==> src/rtl/mux_scan_serializer.sv <==
// rtl/mux_scan_serializer.sv - sequences a 16:1 mux to serialise a registered word with a valid/ready output
module mux_scan_serializer #(
  parameter bit         MSB_FIRST = 1'b0,
  parameter logic [3:0] IDLE_SEL  = 4'd0
) (
  input  logic        clk,
  input  logic        rst_n,
  input  logic        load,
  input  logic [15:0] din,
  output logic [15:0] i,
  output logic [3:0]  s,
  input  logic        f,
  output logic        sout,
  output logic        sout_valid,
  input  logic        sout_ready,
  output logic        busy,
  output logic        done
);

  typedef enum logic [1:0] {ST_IDLE, ST_SAMPLE, ST_HOLD} state_t;

  localparam logic [3:0] FIRST_SEL = MSB_FIRST ? 4'd15 : 4'd0;

  state_t      state_q, state_d;
  logic [15:0] i_q, i_d;
  logic [3:0]  s_q, s_d;
  logic [3:0]  idx_q, idx_d;
  logic        sout_q, sout_d;
  logic        sout_valid_q, sout_valid_d;
  logic        done_q, done_d;

  logic       handshake;
  logic       last_bit;
  logic [3:0] next_sel;

  assign handshake = sout_valid_q && sout_ready;
  assign last_bit  = (idx_q == 4'd15);
  // The word ends on idx, so the select counter never relies on wrapping.
  assign next_sel  = MSB_FIRST ? (s_q - 4'd1) : (s_q + 4'd1);

  always_ff @(posedge clk) begin
    if (!rst_n) begin
      state_q      <= ST_IDLE;
      i_q          <= 16'd0;
      s_q          <= IDLE_SEL;
      idx_q        <= 4'd0;
      sout_q       <= 1'b0;
      sout_valid_q <= 1'b0;
      done_q       <= 1'b0;
    end else begin
      state_q      <= state_d;
      i_q          <= i_d;
      s_q          <= s_d;
      idx_q        <= idx_d;
      sout_q       <= sout_d;
      sout_valid_q <= sout_valid_d;
      done_q       <= done_d;
    end
  end

  always_comb begin
    state_d = state_q;
    case (state_q)
      ST_IDLE:   if (load) state_d = ST_SAMPLE;
      ST_SAMPLE: state_d = ST_HOLD;
      ST_HOLD:   if (handshake) state_d = last_bit ? ST_IDLE : ST_SAMPLE;
      default:   state_d = ST_IDLE;
    endcase
  end

  always_comb begin
    i_d          = i_q;
    s_d          = s_q;
    idx_d        = idx_q;
    sout_d       = sout_q;
    sout_valid_d = sout_valid_q;
    done_d       = 1'b0;
    case (state_q)
      ST_IDLE: begin
        s_d = IDLE_SEL;
        if (load) begin
          i_d   = din;
          idx_d = 4'd0;
          s_d   = FIRST_SEL;
        end
      end
      // s has been stable for a full cycle here, so f has settled.
      ST_SAMPLE: begin
        sout_d       = f;
        sout_valid_d = 1'b1;
      end
      ST_HOLD: begin
        if (handshake) begin
          sout_valid_d = 1'b0;
          if (last_bit) begin
            done_d = 1'b1;
            s_d    = IDLE_SEL;
          end else begin
            idx_d = idx_q + 4'd1;
            s_d   = next_sel;
          end
        end
      end
      default: ;
    endcase
  end

  assign i          = i_q;
  assign s          = s_q;
  assign sout       = sout_q;
  assign sout_valid = sout_valid_q;
  assign busy       = (state_q != ST_IDLE);
  assign done       = done_q;

endmodule
==> config.mk <==
export PLATFORM = ihp-sg13g2
export DESIGN_NAME = mux_scan_serializer
export DESIGN_NICKNAME = d
export VERILOG_FILES = /design/src/rtl/mux_scan_serializer.sv
export SDC_FILE = /design/constraint.sdc
export NUM_CORES = 1
export LEC_CHECK = 0
export BUFFER_PORTS_ARGS = -buffer_cell sg13g2_buf_2
export CORE_MARGIN = 24
export CORE_UTILIZATION = 45
export CTS_CLUSTER_SIZE = 6
export DETAILED_ROUTE_END_ITERATION = 7
export PLACE_DENSITY = 0.79
export SETUP_SLACK_MARGIN = 0.1
export SLEW_MARGIN = 20
export SYNTH_ARGS = -nofsm -noshare
export SYNTH_HDL_FRONTEND = slang
export SYNTH_SLANG_ARGS = --single-unit
==> constraint.sdc <==
create_clock -name clk -period 2.1 [get_ports clk]
set_clock_uncertainty 0.2 [all_clocks]
set_input_delay 0.525 -clock clk [delete_from_list [all_inputs] [get_ports clk]]
set_output_delay 0.525 -clock clk [all_outputs]
set_load 0.01 [all_outputs]
==> ihp-sg13g2_excerpts/config.mk <==
# Excerpt of ihp-sg13g2/config.mk
# A value set with ?= is a default, which the design's own settings replace.
export DONT_USE_CELLS += \
sg13g2_lgcp_1 \
sg13g2_sighold \
sg13g2_slgcp_1 \
sg13g2_dfrbp_2
export CORE_MARGIN ?= 17.5
export PLACE_DENSITY ?= 0.65
export MIN_ROUTING_LAYER    ?= Metal2
export MAX_ROUTING_LAYER    ?= Metal5
==> ihp-sg13g2_excerpts/tech.lef <==
# Excerpt of ihp-sg13g2/lef/sg13g2_tech.lef
LAYER Metal2
  TYPE ROUTING ;
  DIRECTION VERTICAL ;
  PITCH 0.48 ;
  WIDTH 0.20 ;
END Metal2
LAYER Metal3
  TYPE ROUTING ;
  DIRECTION HORIZONTAL ;
  PITCH 0.42 ;
  WIDTH 0.20 ;
END Metal3
LAYER Metal4
  TYPE ROUTING ;
  DIRECTION VERTICAL ;
  PITCH 0.48 ;
  WIDTH 0.20 ;
END Metal4
LAYER Metal5
  TYPE ROUTING ;
  DIRECTION HORIZONTAL ;
  PITCH 0.42 ;
  WIDTH 0.20 ;
END Metal5
# Excerpt of ihp-sg13g2/lef/sg13g2_stdcell.lef
SITE CoreSite
  CLASS CORE ;
  SIZE 0.48 BY 3.78 ;
END CoreSite
==> ihp-sg13g2_excerpts/setRC.tcl <==
# Excerpt of ihp-sg13g2/setRC.tcl
# Resistance in kohm and capacitance in pF, per um of wire. Final timing uses extracted values instead.
set_layer_rc -layer Metal2 -resistance 2.53519E-03 -capacitance 1.69121E-04
set_layer_rc -layer Metal3 -resistance 1.54329E-03 -capacitance 1.82832E-04
set_layer_rc -layer Metal4 -resistance 6.31424E-04 -capacitance 1.66454E-04
set_layer_rc -layer Metal5 -resistance 6.84051E-04 -capacitance 8.57431E-05
set_wire_rc -signal -resistance 2.07259E-03 -capacitance 1.73072E-04
set_wire_rc -clock -resistance 2.48603E-03 -capacitance 1.44812E-04
==> ihp-sg13g2_excerpts/cells.lib <==
/* An excerpt, not the whole library; the values are those that the flow read. It holds, for a
   selection of cell families, the type with the most instances after synthesis of the first run. It
   also covers part of the worst setup path after synthesis of the first run. Delay tables are given
   for some arcs of that path. Everything else is left out. */
/* ihp-sg13g2/lib/sg13g2_stdcell_typ_1p20V_25C.lib */
library (sg13g2_stdcell_typ_1p20V_25C) {
  delay_model : table_lookup;
  capacitive_load_unit (1,pf);
  leakage_power_unit : "1pW";
  time_unit : "1ns";
  voltage_unit : "1V";
  input_threshold_pct_fall : 50;
  input_threshold_pct_rise : 50;
  nom_temperature : 25;
  nom_voltage : 1.2;
  output_threshold_pct_fall : 50;
  output_threshold_pct_rise : 50;
  slew_lower_threshold_pct_fall : 20;
  slew_lower_threshold_pct_rise : 20;
  slew_upper_threshold_pct_fall : 80;
  slew_upper_threshold_pct_rise : 80;
  operating_conditions (sg13g2_stdcell_typ_1p20V_25C) {
    process : 1;
    temperature : 25;
    voltage : 1.2;
  }
  lu_table_template (TIMING_DELAY_7x7ds1) {
    variable_1 : input_net_transition;
    variable_2 : total_output_net_capacitance;
  }
  cell (sg13g2_a21oi_1) {
    area : 9.072;
    cell_leakage_power : 114.477;
    pin (Y) {
      direction : "output";
      function : "!((A1*A2)+B1)";
    }
    pin (A1) {
      direction : "input";
      capacitance : 0.00301392;
    }
    pin (A2) {
      direction : "input";
      capacitance : 0.00304949;
    }
    pin (B1) {
      direction : "input";
      capacitance : 0.00287829;
    }
  }
  cell (sg13g2_a21oi_2) {
    area : 14.5152;
    pin (Y) {
      direction : "output";
      function : "!((A1*A2)+B1)";
      timing () {
        related_pin : "A2";
        timing_sense : negative_unate;
        timing_type : combinational;
        cell_rise (TIMING_DELAY_7x7ds1) {
          index_1 ("0.0186, 0.0966, 0.174, 0.3294, 0.6408, 1.263, 2.5074");
          index_2 ("0.001, 0.0468, 0.078, 0.1296, 0.216, 0.36, 0.6");
          values ( \
            "0.0509954, 0.185723, 0.276053, 0.425305, 0.674506, 1.09062, 1.78287", \
            "0.0785486, 0.218856, 0.309313, 0.458601, 0.708429, 1.12431, 1.81796", \
            "0.0945351, 0.246691, 0.338073, 0.487466, 0.737381, 1.15398, 1.84574", \
            "0.115043, 0.29586, 0.39299, 0.545452, 0.796008, 1.21197, 1.90491", \
            "0.139365, 0.374467, 0.487033, 0.653668, 0.913164, 1.33236, 2.02566", \
            "0.166534, 0.485578, 0.62723, 0.82579, 1.11708, 1.55978, 2.26214", \
            "0.203125, 0.633946, 0.824522, 1.08217, 1.43557, 1.9471, 2.70491" \
          );
        }
      }
    }
    pin (A1) {
      direction : "input";
      capacitance : 0.00581304;
    }
    pin (A2) {
      direction : "input";
      capacitance : 0.00608028;
    }
    pin (B1) {
      direction : "input";
      capacitance : 0.00564011;
    }
  }
  cell (sg13g2_and2_1) {
    area : 9.072;
    cell_leakage_power : 137.61;
    pin (X) {
      direction : "output";
      function : "(A*B)";
      timing () {
        related_pin : "B";
        timing_sense : positive_unate;
        timing_type : combinational;
        cell_rise (TIMING_DELAY_7x7ds1) {
          index_1 ("0.0186, 0.0966, 0.174, 0.3294, 0.6408, 1.263, 2.5074");
          index_2 ("0.001, 0.0234, 0.039, 0.0648, 0.108, 0.18, 0.3");
          values ( \
            "0.0708644, 0.139707, 0.183297, 0.254913, 0.374553, 0.573992, 0.906072", \
            "0.101782, 0.171414, 0.21506, 0.286705, 0.406499, 0.60576, 0.938076", \
            "0.12286, 0.19369, 0.237393, 0.309169, 0.428788, 0.628273, 0.960245", \
            "0.153264, 0.226618, 0.270243, 0.341977, 0.461873, 0.661303, 0.993491", \
            "0.194895, 0.275986, 0.319144, 0.390797, 0.510158, 0.709518, 1.04161", \
            "0.249501, 0.343695, 0.388548, 0.460117, 0.57928, 0.778562, 1.11102", \
            "0.321032, 0.436225, 0.485923, 0.559083, 0.679413, 0.879465, 1.2122" \
          );
        }
      }
    }
    pin (A) {
      direction : "input";
      capacitance : 0.00254256;
    }
    pin (B) {
      direction : "input";
      capacitance : 0.00253612;
    }
  }
  cell (sg13g2_dfrbpq_1) {
    area : 48.9888;
    cell_leakage_power : 510.516;
    pin (Q) {
      direction : "output";
      function : "IQ";
    }
    pin (CLK) {
      direction : "input";
      capacitance : 0.00276968;
    }
    pin (D) {
      direction : "input";
      capacitance : 0.00141962;
    }
    pin (RESET_B) {
      direction : "input";
      capacitance : 0.00508666;
    }
    ff (IQ,IQN) {
      clear : "RESET_B'";
      clocked_on : "CLK";
      next_state : "D";
    }
  }
  cell (sg13g2_mux2_1) {
    area : 18.144;
    cell_leakage_power : 246.339;
    pin (X) {
      direction : "output";
      function : "(!S*A0)+(S*A1)";
    }
    pin (A0) {
      direction : "input";
      capacitance : 0.00278055;
    }
    pin (A1) {
      direction : "input";
      capacitance : 0.00288461;
    }
    pin (S) {
      direction : "input";
      capacitance : 0.00505031;
    }
  }
  cell (sg13g2_nand3_1) {
    area : 9.072;
    pin (Y) {
      direction : "output";
      function : "!(A*B*C)";
      timing () {
        related_pin : "A";
        timing_sense : negative_unate;
        timing_type : combinational;
        cell_fall (TIMING_DELAY_7x7ds1) {
          index_1 ("0.0186, 0.0966, 0.174, 0.3294, 0.6408, 1.263, 2.5074");
          index_2 ("0.001, 0.0234, 0.039, 0.0648, 0.108, 0.18, 0.3");
          values ( \
            "0.0439296, 0.180243, 0.273306, 0.426913, 0.684112, 1.11264, 1.82685", \
            "0.0694206, 0.217081, 0.310674, 0.464647, 0.722055, 1.15111, 1.86538", \
            "0.0856332, 0.252329, 0.347774, 0.502035, 0.759518, 1.18809, 1.90242", \
            "0.108146, 0.311207, 0.416124, 0.575859, 0.834069, 1.2623, 1.97746", \
            "0.140848, 0.401689, 0.527262, 0.708536, 0.98259, 1.41476, 2.12781", \
            "0.187646, 0.531913, 0.692326, 0.915855, 1.23504, 1.70455, 2.43509", \
            "0.254861, 0.712685, 0.926169, 1.21319, 1.61689, 2.17871, 2.99382" \
          );
        }
      }
    }
    pin (A) {
      direction : "input";
      capacitance : 0.00287977;
    }
    pin (B) {
      direction : "input";
      capacitance : 0.00300949;
    }
    pin (C) {
      direction : "input";
      capacitance : 0.00297917;
    }
  }
}
# Use of the excerpt's cells after synthesis of the first run
# synth_cells_by_type
cell_type,count,area_um2
dfrbpq_1,29,1420.7
and2_1,18,163.3
mux2_1,17,308.4
a21oi_1,9,81.6
nand3_1,8,72.6
a21oi_2,1,14.5
other types (20),49,486.2
all cells,131,2547.4

# Slew, load and delay along the worst setup path after synthesis of the first run
# Ideal clock, no wire load.
# synth_launch
path_kind,input to register
port_arrival_ns,0.5250
# synth_path_arcs
cell_type,pins,edges,input_transition_ns,output_load_pF,cell_delay_ns,t_out_ns
and2_1,B->X,rise->rise,0.0000,0.0122,0.0980,0.6230
nand3_1,A->Y,rise->fall,0.0638,0.0140,0.1418,0.7648
or2_1,B->X,fall->fall,0.1415,0.0060,0.1460,0.9108
a21oi_2,A2->Y,fall->rise,0.0396,0.0014,0.0596,0.9704
# synth_capture
arrival_ns,0.9704
required_time_ns,1.7772
slack_ns,0.8068

==> results of run 1 <==
-- cell usage in the layout, fill, tap and decap left out, types with 4 or more instances in the layout --
master / synthesis / final
buf_2: 0 / 44
dfrbpq_1: 29 / 29
tiehi: 1 / 29
and2_1: 18 / 18
mux2_1: 17 / 17
a21oi_1: 9 / 9
buf_4: 2 / 9
inv_1: 5 / 8
nand3_1: 8 / 8
nand2_1: 7 / 7
buf_1: 3 / 6
o21ai_1: 5 / 5
nand2b_1: 4 / 4
-- cells by family (layout without fill, tap and decap cells) --
family                 after synthesis  count (layout)
flip-flops                          29              29
multiplexers                        17              17
other                                1              29
AO/OA/AOI/OAI                       20              20
AND/OR/NAND/NOR                     53              53
buffers and inverters               11              67
-- layer usage --
metal / vias up / track usage (%) / wire (µm)
Metal1: 610 / - / -
Metal2: 475 / 13.06 / 2799
Metal3: 29 / 6.520 / 1983
Metal4: 0 / 0 / 140
Metal5: - / 0 / 0
-- registers in the layout, summed over array words and instances (netlist names) --
name and flops:
i 16, sout 1, sout_valid 1, done 1, idx_q 4, state_q 2
s 4
-- critical path, stage by stage, from the launching register on --
cell and delay [ps]:
dfrbpq_1 230, nor2_2 110, inv_1 40, buf_2 80
-- worst paths after layout --
| path | startpoint | to | slack [ps] |
|---|---|---|---|
| worst max-delay path | state_q[1] | busy | 700 |
| worst min-delay path | sout | sout | 110 |
| worst max register to register | state_q[1] | i[11] | 840 |
| worst min register to register | sout | sout | 110 |
-- area by class of cell --
type / instances / area (µm²) / area share (%)
clock buffers: 9 / 130.6 / 4.027
clock inverters: 3 / 16.33 / 0.5034
inverters: 5 / 27.22 / 0.8389
multi-input cells: 90 / 996.1 / 30.70
flip-flops and latches: 29 / 1421 / 43.79
tie cells: 29 / 210.5 / 6.488
repair buffers: 50 / 442.7 / 13.65
-- power groups by stage --
stage / Clock [mW] / Combinational [mW] / Sequential (mW)
CTS: 0.301 / 0.116 / 0.790
global placement: 0 / 0.111 / 0.797
global route: 0.329 / 0.127 / 0.792
finish: 0.297 / 0.114 / 0.789
floorplan: 0 / 0.0734 / 0.801
detailed placement: 0 / 0.115 / 0.798
-- per-stage QoR --
step                utilization, %  cell area [µm²]  power, mW  instances
CTS                          60.32             3244      1.207        215
global route                 60.32             3244      1.247        215
finish                       60.32             3244      1.200        215
floorplan                        -             2751     0.8739        159
detailed placement           57.59             3097     0.9129        203
global placement             57.59             3097     0.9080        203
==> results.ini, run 1 <==
[route]
routed_via_density = 5.181
dr.pass1.iters = 4
postRouteAntennaNets = 0
wirelength_um = 4924
drcViolationCount = 0
vias = 1114
wl_per_cell_um = 22.90
drt_iter0_drc = 37

[critical_path]
worstPathRequired_ps = 1370
critPathKind = reg -> out
crit_fanout = 6
cp-end-kind = output port
r2r_cells = 5
start_kind = register
cp.arrival_ps = 680

[timing]
tns_ps = 0
drv_fanout = 0
fin_crit_ps = 1402
rsz0062_at_grt = false
setup_viol = 0
hold_viol = 0
setup_slack_ps = 697.7
max_freq_mhz = 713.1
period_share_pct = 66.78
drv_slew = 0
whs_ps = 107.8
relSlewSlack_pct = 91.07
worst_slew_pin_slew_ps = 224.0

[synthesis]
synth_flop_cell = dfrbpq_1
synth_comb_area_leader = simple AND/OR/NAND/NOR gates
synth_commonest_cells = dfrbpq_1, and2_1, mux2_1
synth_most_common_cell = dfrbpq_1
synth_area_um2 = 2547
synth_compound_area_share_pct = 8.047
synthSimpleGateAreaFrac_pct = 18.95
synth_top_area_cell = dfrbpq_1
ys_top_cells_by_area = dfrbpq_1, mux2_1, and2_1, a21oi_1, nand3_1
synth_warnings = 1
synth_xor_xnor_area_share_pct = 0
syn_avg_cell_area_um2 = 19.45
synth_top_area_share_pct = 55.77
synth_seq_cells = 29
yosys.cell_types.count = 26
synthCells = 131
synth-seq-area-share_pct = 55.77
synth.area.mux_share_pct = 12.11

[clocking]
tritoncts = built
cts_hold_buffers = 0
cts_inserted_buffers = 9
cts_post_setup_buffers_inserted = 0
htreeDepth = 3
ctsResizeCount = 0
cts_sinks = 29
clock_latency_ps = 220
clock-root-buffer = buf_4
clk_pin_slew_worst_paths_ps = 40
ctsLongestPathBuffers = 2

[global_route]
antenna_found_initial = 0
grt_start_max_net_pins = 9
grt.total_usage_pct = 4.694
grt_pass1_wl_um = 7776
grt_overflow = 0
first_global_vias = 1128

[final_layout]
syn2layout_area_growth_pct = 27.35
diodes = 0
nets = 235
n_fill_cell = 288
drive_gt1_share_pct = 26.51

[floorplanning]
start_util_pct = 47.37
io_pins = 45
die_w_um = 123.2
taps = 0
row_count = 19
dieArea_um2 = 15190
coreArea_um2 = 5378
die_h_um = 123.2

[pwr]
power_density_nw_per_um2 = 369.9
p_int_mw = 1.001
irDropWorstVdd_mv = 2.284
seq_power_share_pct = 65.8
sw_frac_of_total_pct = 16.61
p_clk_share_pct = 24.7
combinationalPowerShare_pct = 9.5
power.switching_uw = 199.2
power_leakage_nw = 148.7

[placement]
detailed_place_hpwl_um = 3994
gp_congestion = 0.5724
io_buffers = 44
post-place-ws_ps = 579.2

[min_path]
hold_path_class = reg -> reg
min_path_cells = 2

[job]
cap_violations = 0

[status]
outcome = finished, final reports clean

No activity file was read; power rests on OpenSTA's default activity.
==> run 2: changes to the inputs <==
clock period = 1.5 ns   (was 2.1 ns; I/O delays follow)
==> results.ini, run 2 (same netlist as run 1, synthesis figures left out) <==
[floorplanning]
io_pins = 45  ; unchanged
taps = 0  ; unchanged
dieArea_um2 = 15190  ; unchanged
row_count = 19  ; unchanged
start_util_pct = 47.37  ; unchanged
die_h_um = 123.2  ; unchanged
die_w_um = 123.2  ; unchanged
coreArea_um2 = 5378  ; unchanged

[timing]
setup_slack_ps = 230.5  ; -467.2 ps
worst_slew_pin_slew_ps = 212.9  ; -11.12 ps
tns_ps = 0  ; unchanged
drv_fanout = 0  ; unchanged
max_freq_mhz = 787.7
hold_viol = 0  ; unchanged
period_share_pct = 84.64
setup_viol = 0  ; unchanged
relSlewSlack_pct = 91.51  ; +0.44 points
rsz0062_at_grt = false
drv_slew = 0  ; unchanged
fin_crit_ps = 1270

[clocking]
cts_hold_buffers = 0  ; unchanged
cts_post_setup_buffers_inserted = 0  ; unchanged
clock_latency_ps = 220  ; about the same
ctsResizeCount = 0  ; unchanged
clk_pin_slew_worst_paths_ps = 40  ; about the same
htreeDepth = 3  ; unchanged
cts_sinks = 29  ; unchanged
tritoncts = built
ctsLongestPathBuffers = 2  ; unchanged
cts_inserted_buffers = 9  ; unchanged
clock-root-buffer = buf_4

[route]
dr.pass1.iters = 4  ; unchanged
vias = 1127  ; +1.2%
wirelength_um = 5049  ; +2.5%
routed_via_density = 5.218  ; +0.70%
drcViolationCount = 0  ; unchanged
drt-metal2-wl_um = 2921  ; +4.4%
dr_wl_metal4_um = 128  ; -8.6%
routed-wl-metal3_um = 2000  ; +0.86%
wl_per_cell_um = 23.38  ; +2.1%
postRouteAntennaNets = 0  ; unchanged
drt_iter0_drc = 93  ; +150%

[critical_path]
worstPathRequired_ps = 920  ; -450 ps
cp-end-kind = output port
r2r_cells = 5  ; unchanged
crit_fanout = 6  ; unchanged
cp.arrival_ps = 690  ; about the same
start_kind = register
critPathKind = reg -> out

[min_path]
min_path_cells = 2  ; unchanged
hold_path_class = reg -> reg

[global_route]
antenna_found_initial = 0  ; unchanged
grt_overflow = 0  ; unchanged
grt.total_usage_pct = 4.818  ; +0.12 points
grt_start_max_net_pins = 9  ; unchanged
first_global_vias = 1157  ; +2.6%
grt_pass1_wl_um = 7855  ; +1.0%

[placement]
gp_congestion = 0.5639  ; -1.5%
io_buffers = 44  ; unchanged
place_area_um2 = 3112  ; +0.47%
post-place-ws_ps = 180.1  ; -399.1 ps
detailed_place_hpwl_um = 4091  ; +2.4%

[pwr]
power_density_nw_per_um2 = 515.2  ; +39%
irDropWorstVdd_mv = 2.871  ; +26%
power_leakage_nw = 150.6  ; +1.3%

[final_layout]
multiInputGateArea_um2 = 996.1  ; unchanged
diodes = 0  ; unchanged
drive_gt1_share_pct = 26.85  ; +0.34 points
final_area_um2 = 3259  ; +0.45%
n_fill_cell = 281  ; -2.4%
final_common_cell = buf_2
largest_reg_flops = 16  ; unchanged
syn2layout_area_growth_pct = 27.92
regArea_um2 = 1421  ; unchanged
final_cell_mix = buf_2, dfrbpq_1, tiehi
nets = 236  ; +0.43%

[job]
cap_violations = 0  ; unchanged

[status]
outcome = finished, final reports clean

[run 2: final timing paths]
path                    from  endpoint  slack, ps
hold / removal      idx_q[3]      done        100
setup reg to reg  state_q[0]  idx_q[0]        250
setup / recovery  state_q[1]      busy        230
hold reg to reg     idx_q[3]      done        100
[run 2: metal layers]
layer / up-vias / global-route usage (%) / share of wire (%)
Metal5: - / 0 / 0
Metal4: 0 / 0 / 2.5
Metal3: 30 / 6.703 / 40
Metal2: 484 / 13.39 / 58
Metal1: 613 / - / -
[run 2: cell type report]
| cell class | count | share of cell area [%] |
|---|---|---|
| clock inverter | 3 | 0.5011 |
| tie | 29 | 6.459 |
| inverter | 5 | 0.8352 |
| multi-input combinational | 90 | 30.57 |
| timing repair buffer | 51 | 14.03 |
| sequential | 29 | 43.60 |
| clock buffer | 9 | 4.009 |
[run 2: per-stage QoR]
step	hold WS, ps	util (%)	power [mW]	cells
floorplan	68.95	-	1.223	159
global placement	94.89	57.86	1.275	204
detailed placement	94.47	57.86	1.281	204
CTS	105.0	60.59	1.695	216
global route	108.9	60.59	1.757	216
finish	103.9	60.59	1.679	216
[run 2: worst max-delay path: stages (launching register included)]
cell and delay, ps:
dfrbpq_1 230, nor2_2 120, inv_1 50, buf_2 80
[run 2: where the power goes]
group          internal [mW]  switching [mW]  total (mW)
sequential              1.09          0.0139        1.11
combinational         0.0874          0.0759       0.163
clock                  0.225           0.185       0.410
==> run 3: changes to the inputs <==
PLACE_DENSITY = 0.81   (was 0.79)
clock period = 1.15 ns   (was 1.5 ns; I/O delays follow)
==> results.ini, run 3 (same netlist as run 1, synthesis figures left out) <==
[global_route]
grt_pass1_wl_um = 8841  ; +13%
grt_start_max_net_pins = 9  ; unchanged
antenna_found_initial = 0  ; unchanged
grt_overflow = 0  ; unchanged
grt.total_usage_pct = 5.308  ; +0.49 points
first_global_vias = 1302  ; +13%

[critical_path]
worstPathRequired_ps = 1030  ; +110 ps
critical_path_buf_inv_count = 2  ; unchanged
start_kind = register
cpMaxStageDelayCell = dfrbpq_2
cp_cell_sequence = buf_2, nor2b_2, buf_1, nand3_1, mux2_1, o21ai_1
critPathKind = reg -> reg
crit_fanout = 5  ; -1
slowest_delay_ps = 190  ; -40 ps
cp-end-kind = register
cp.arrival_ps = 1020  ; +330 ps
cp_top_family = simple AND/OR/NAND/NOR gates

[final_layout]
final_cell_mix = buf_2, tiehi, buf_1
layout.cells.non_filler = 243  ; +13%
diodes = 0  ; unchanged
n_fill_cell = 270  ; -3.9%
syn2layout_area_growth_pct = 40.24
final_area_um2 = 3573  ; +9.6%
final_common_cell = buf_2
nets = 263  ; +11%
drive_gt1_share_pct = 35.39  ; +8.5 points
fin_util_pct = 66.43  ; +5.8 points
largest_reg_flops = 16  ; unchanged

[floorplanning]
taps = 0  ; unchanged
die_w_um = 123.2  ; unchanged
io_pins = 45  ; unchanged
die_h_um = 123.2  ; unchanged
row_count = 19  ; unchanged
start_util_pct = 47.37  ; unchanged
dieArea_um2 = 15190  ; unchanged
coreArea_um2 = 5378  ; unchanged

[route]
drt_iter0_drc = 161  ; +73%
postRouteAntennaNets = 0  ; unchanged
vias = 1291  ; +15%
wl_per_cell_um = 23.17  ; -0.88%
drcViolationCount = 0  ; unchanged
dr_wl_metal4_um = 205  ; +60%
drt-metal2-wl_um = 3227  ; +10%
wirelength_um = 5630  ; +12%
dr.pass1.iters = 4  ; unchanged
routed-wl-metal3_um = 2197  ; +9.9%
routed_via_density = 5.313  ; +1.8%

[placement]
gp_congestion = 0.5330  ; -5.5%
place_area_um2 = 3164  ; +1.7%
detailed_place_hpwl_um = 3852  ; -5.8%
post-place-ws_ps = -13.15  ; -193.3 ps
io_buffers = 44  ; unchanged
dp.cells = 210  ; +2.9%

[min_path]
hold_path_class = in -> reg

[status]
outcome = finished, final reports clean

[clocking]
clock-root-buffer = buf_4
cts_inserted_buffers = 9  ; unchanged
cts_sinks = 29  ; unchanged
clk_pin_slew_worst_paths_ps = 40  ; about the same
htreeDepth = 3  ; unchanged
clock_latency_ps = 210  ; about the same
cts_hold_buffers = 0  ; unchanged
ctsLongestPathBuffers = 2  ; unchanged
tritoncts = built

[pwr]
power_density_nw_per_um2 = 627.0  ; +22%
irDropWorstVdd_mv = 4.800  ; +67%
power_leakage_nw = 134.7  ; -11%

[timing]
max_freq_mhz = 878.8
rsz0062_at_grt = true
period_share_pct = 98.95
worst_slew_pin_slew_ps = 168.8  ; -44.06 ps
setup_viol = 0  ; unchanged
drv_fanout = 0  ; unchanged
setup_slack_ps = 12.08  ; -218.4 ps
fin_crit_ps = 1138
relSlewSlack_pct = 93.27  ; +1.8 points
hold_viol = 0  ; unchanged
drv_slew = 0  ; unchanged
tns_ps = 0  ; unchanged

[job]
cap_violations = 0  ; unchanged

run 3: power breakdown:
group          internal (mW)  switching, mW  total, mW
logic                  0.141          0.115      0.256
clock network          0.293          0.247      0.541
registers               1.43         0.0169       1.44
run 3: final timing paths:
kind,startpoint,to,slack [ps],cells after the start
min,f,sout,50,3
min reg2reg,sout,sout,110,2
max reg2reg,state_q[1],idx_q[2],10,6
max,state_q[1],idx_q[2],10,6
run 3: worst min-delay path: stages:
cell and delay (ps):
buf_2 60, nand2_1 30, a21oi_1 50
run 3: area by class of cell:
class	instances	area [µm²]	area share [%]
timing repair buffer	78	713.1	19.96
multi-input combinational	90	1034	28.95
sequential	29	1439	40.27
clock inverter	3	16.33	0.4571
inverter	5	29.03	0.8126
tie	29	210.5	5.891
clock buffer	9	130.6	3.657
run 3: what timing repair did:
item | CTS | global route
pin swaps | 4 | 9
resized for setup | 11 | 19
endpoints found under the setup margin | 21 | 34
gates cloned | 0 | 0
setup buffers | 8 | 13
run 3: metrics by stage:
| step | hold WS, ps | total power, mW |
|---|---|---|
| global route | 37.49 | 2.331 |
| detailed placement | 99.88 | 1.675 |
| CTS | 35.43 | 2.233 |
| finish | 46.16 | 2.240 |
| floorplan | 68.95 | 1.596 |
| global placement | 94.90 | 1.671 |
run 3: layer usage:
layer / global-route usage [%] / part of all wire (%) / up-vias
Metal2: 14.56 / 57 / 587
Metal5: 0 / 0 / -
Metal1: - / - / 664
Metal4: 0 / 3.6 / 0
Metal3: 7.530 / 39 / 40
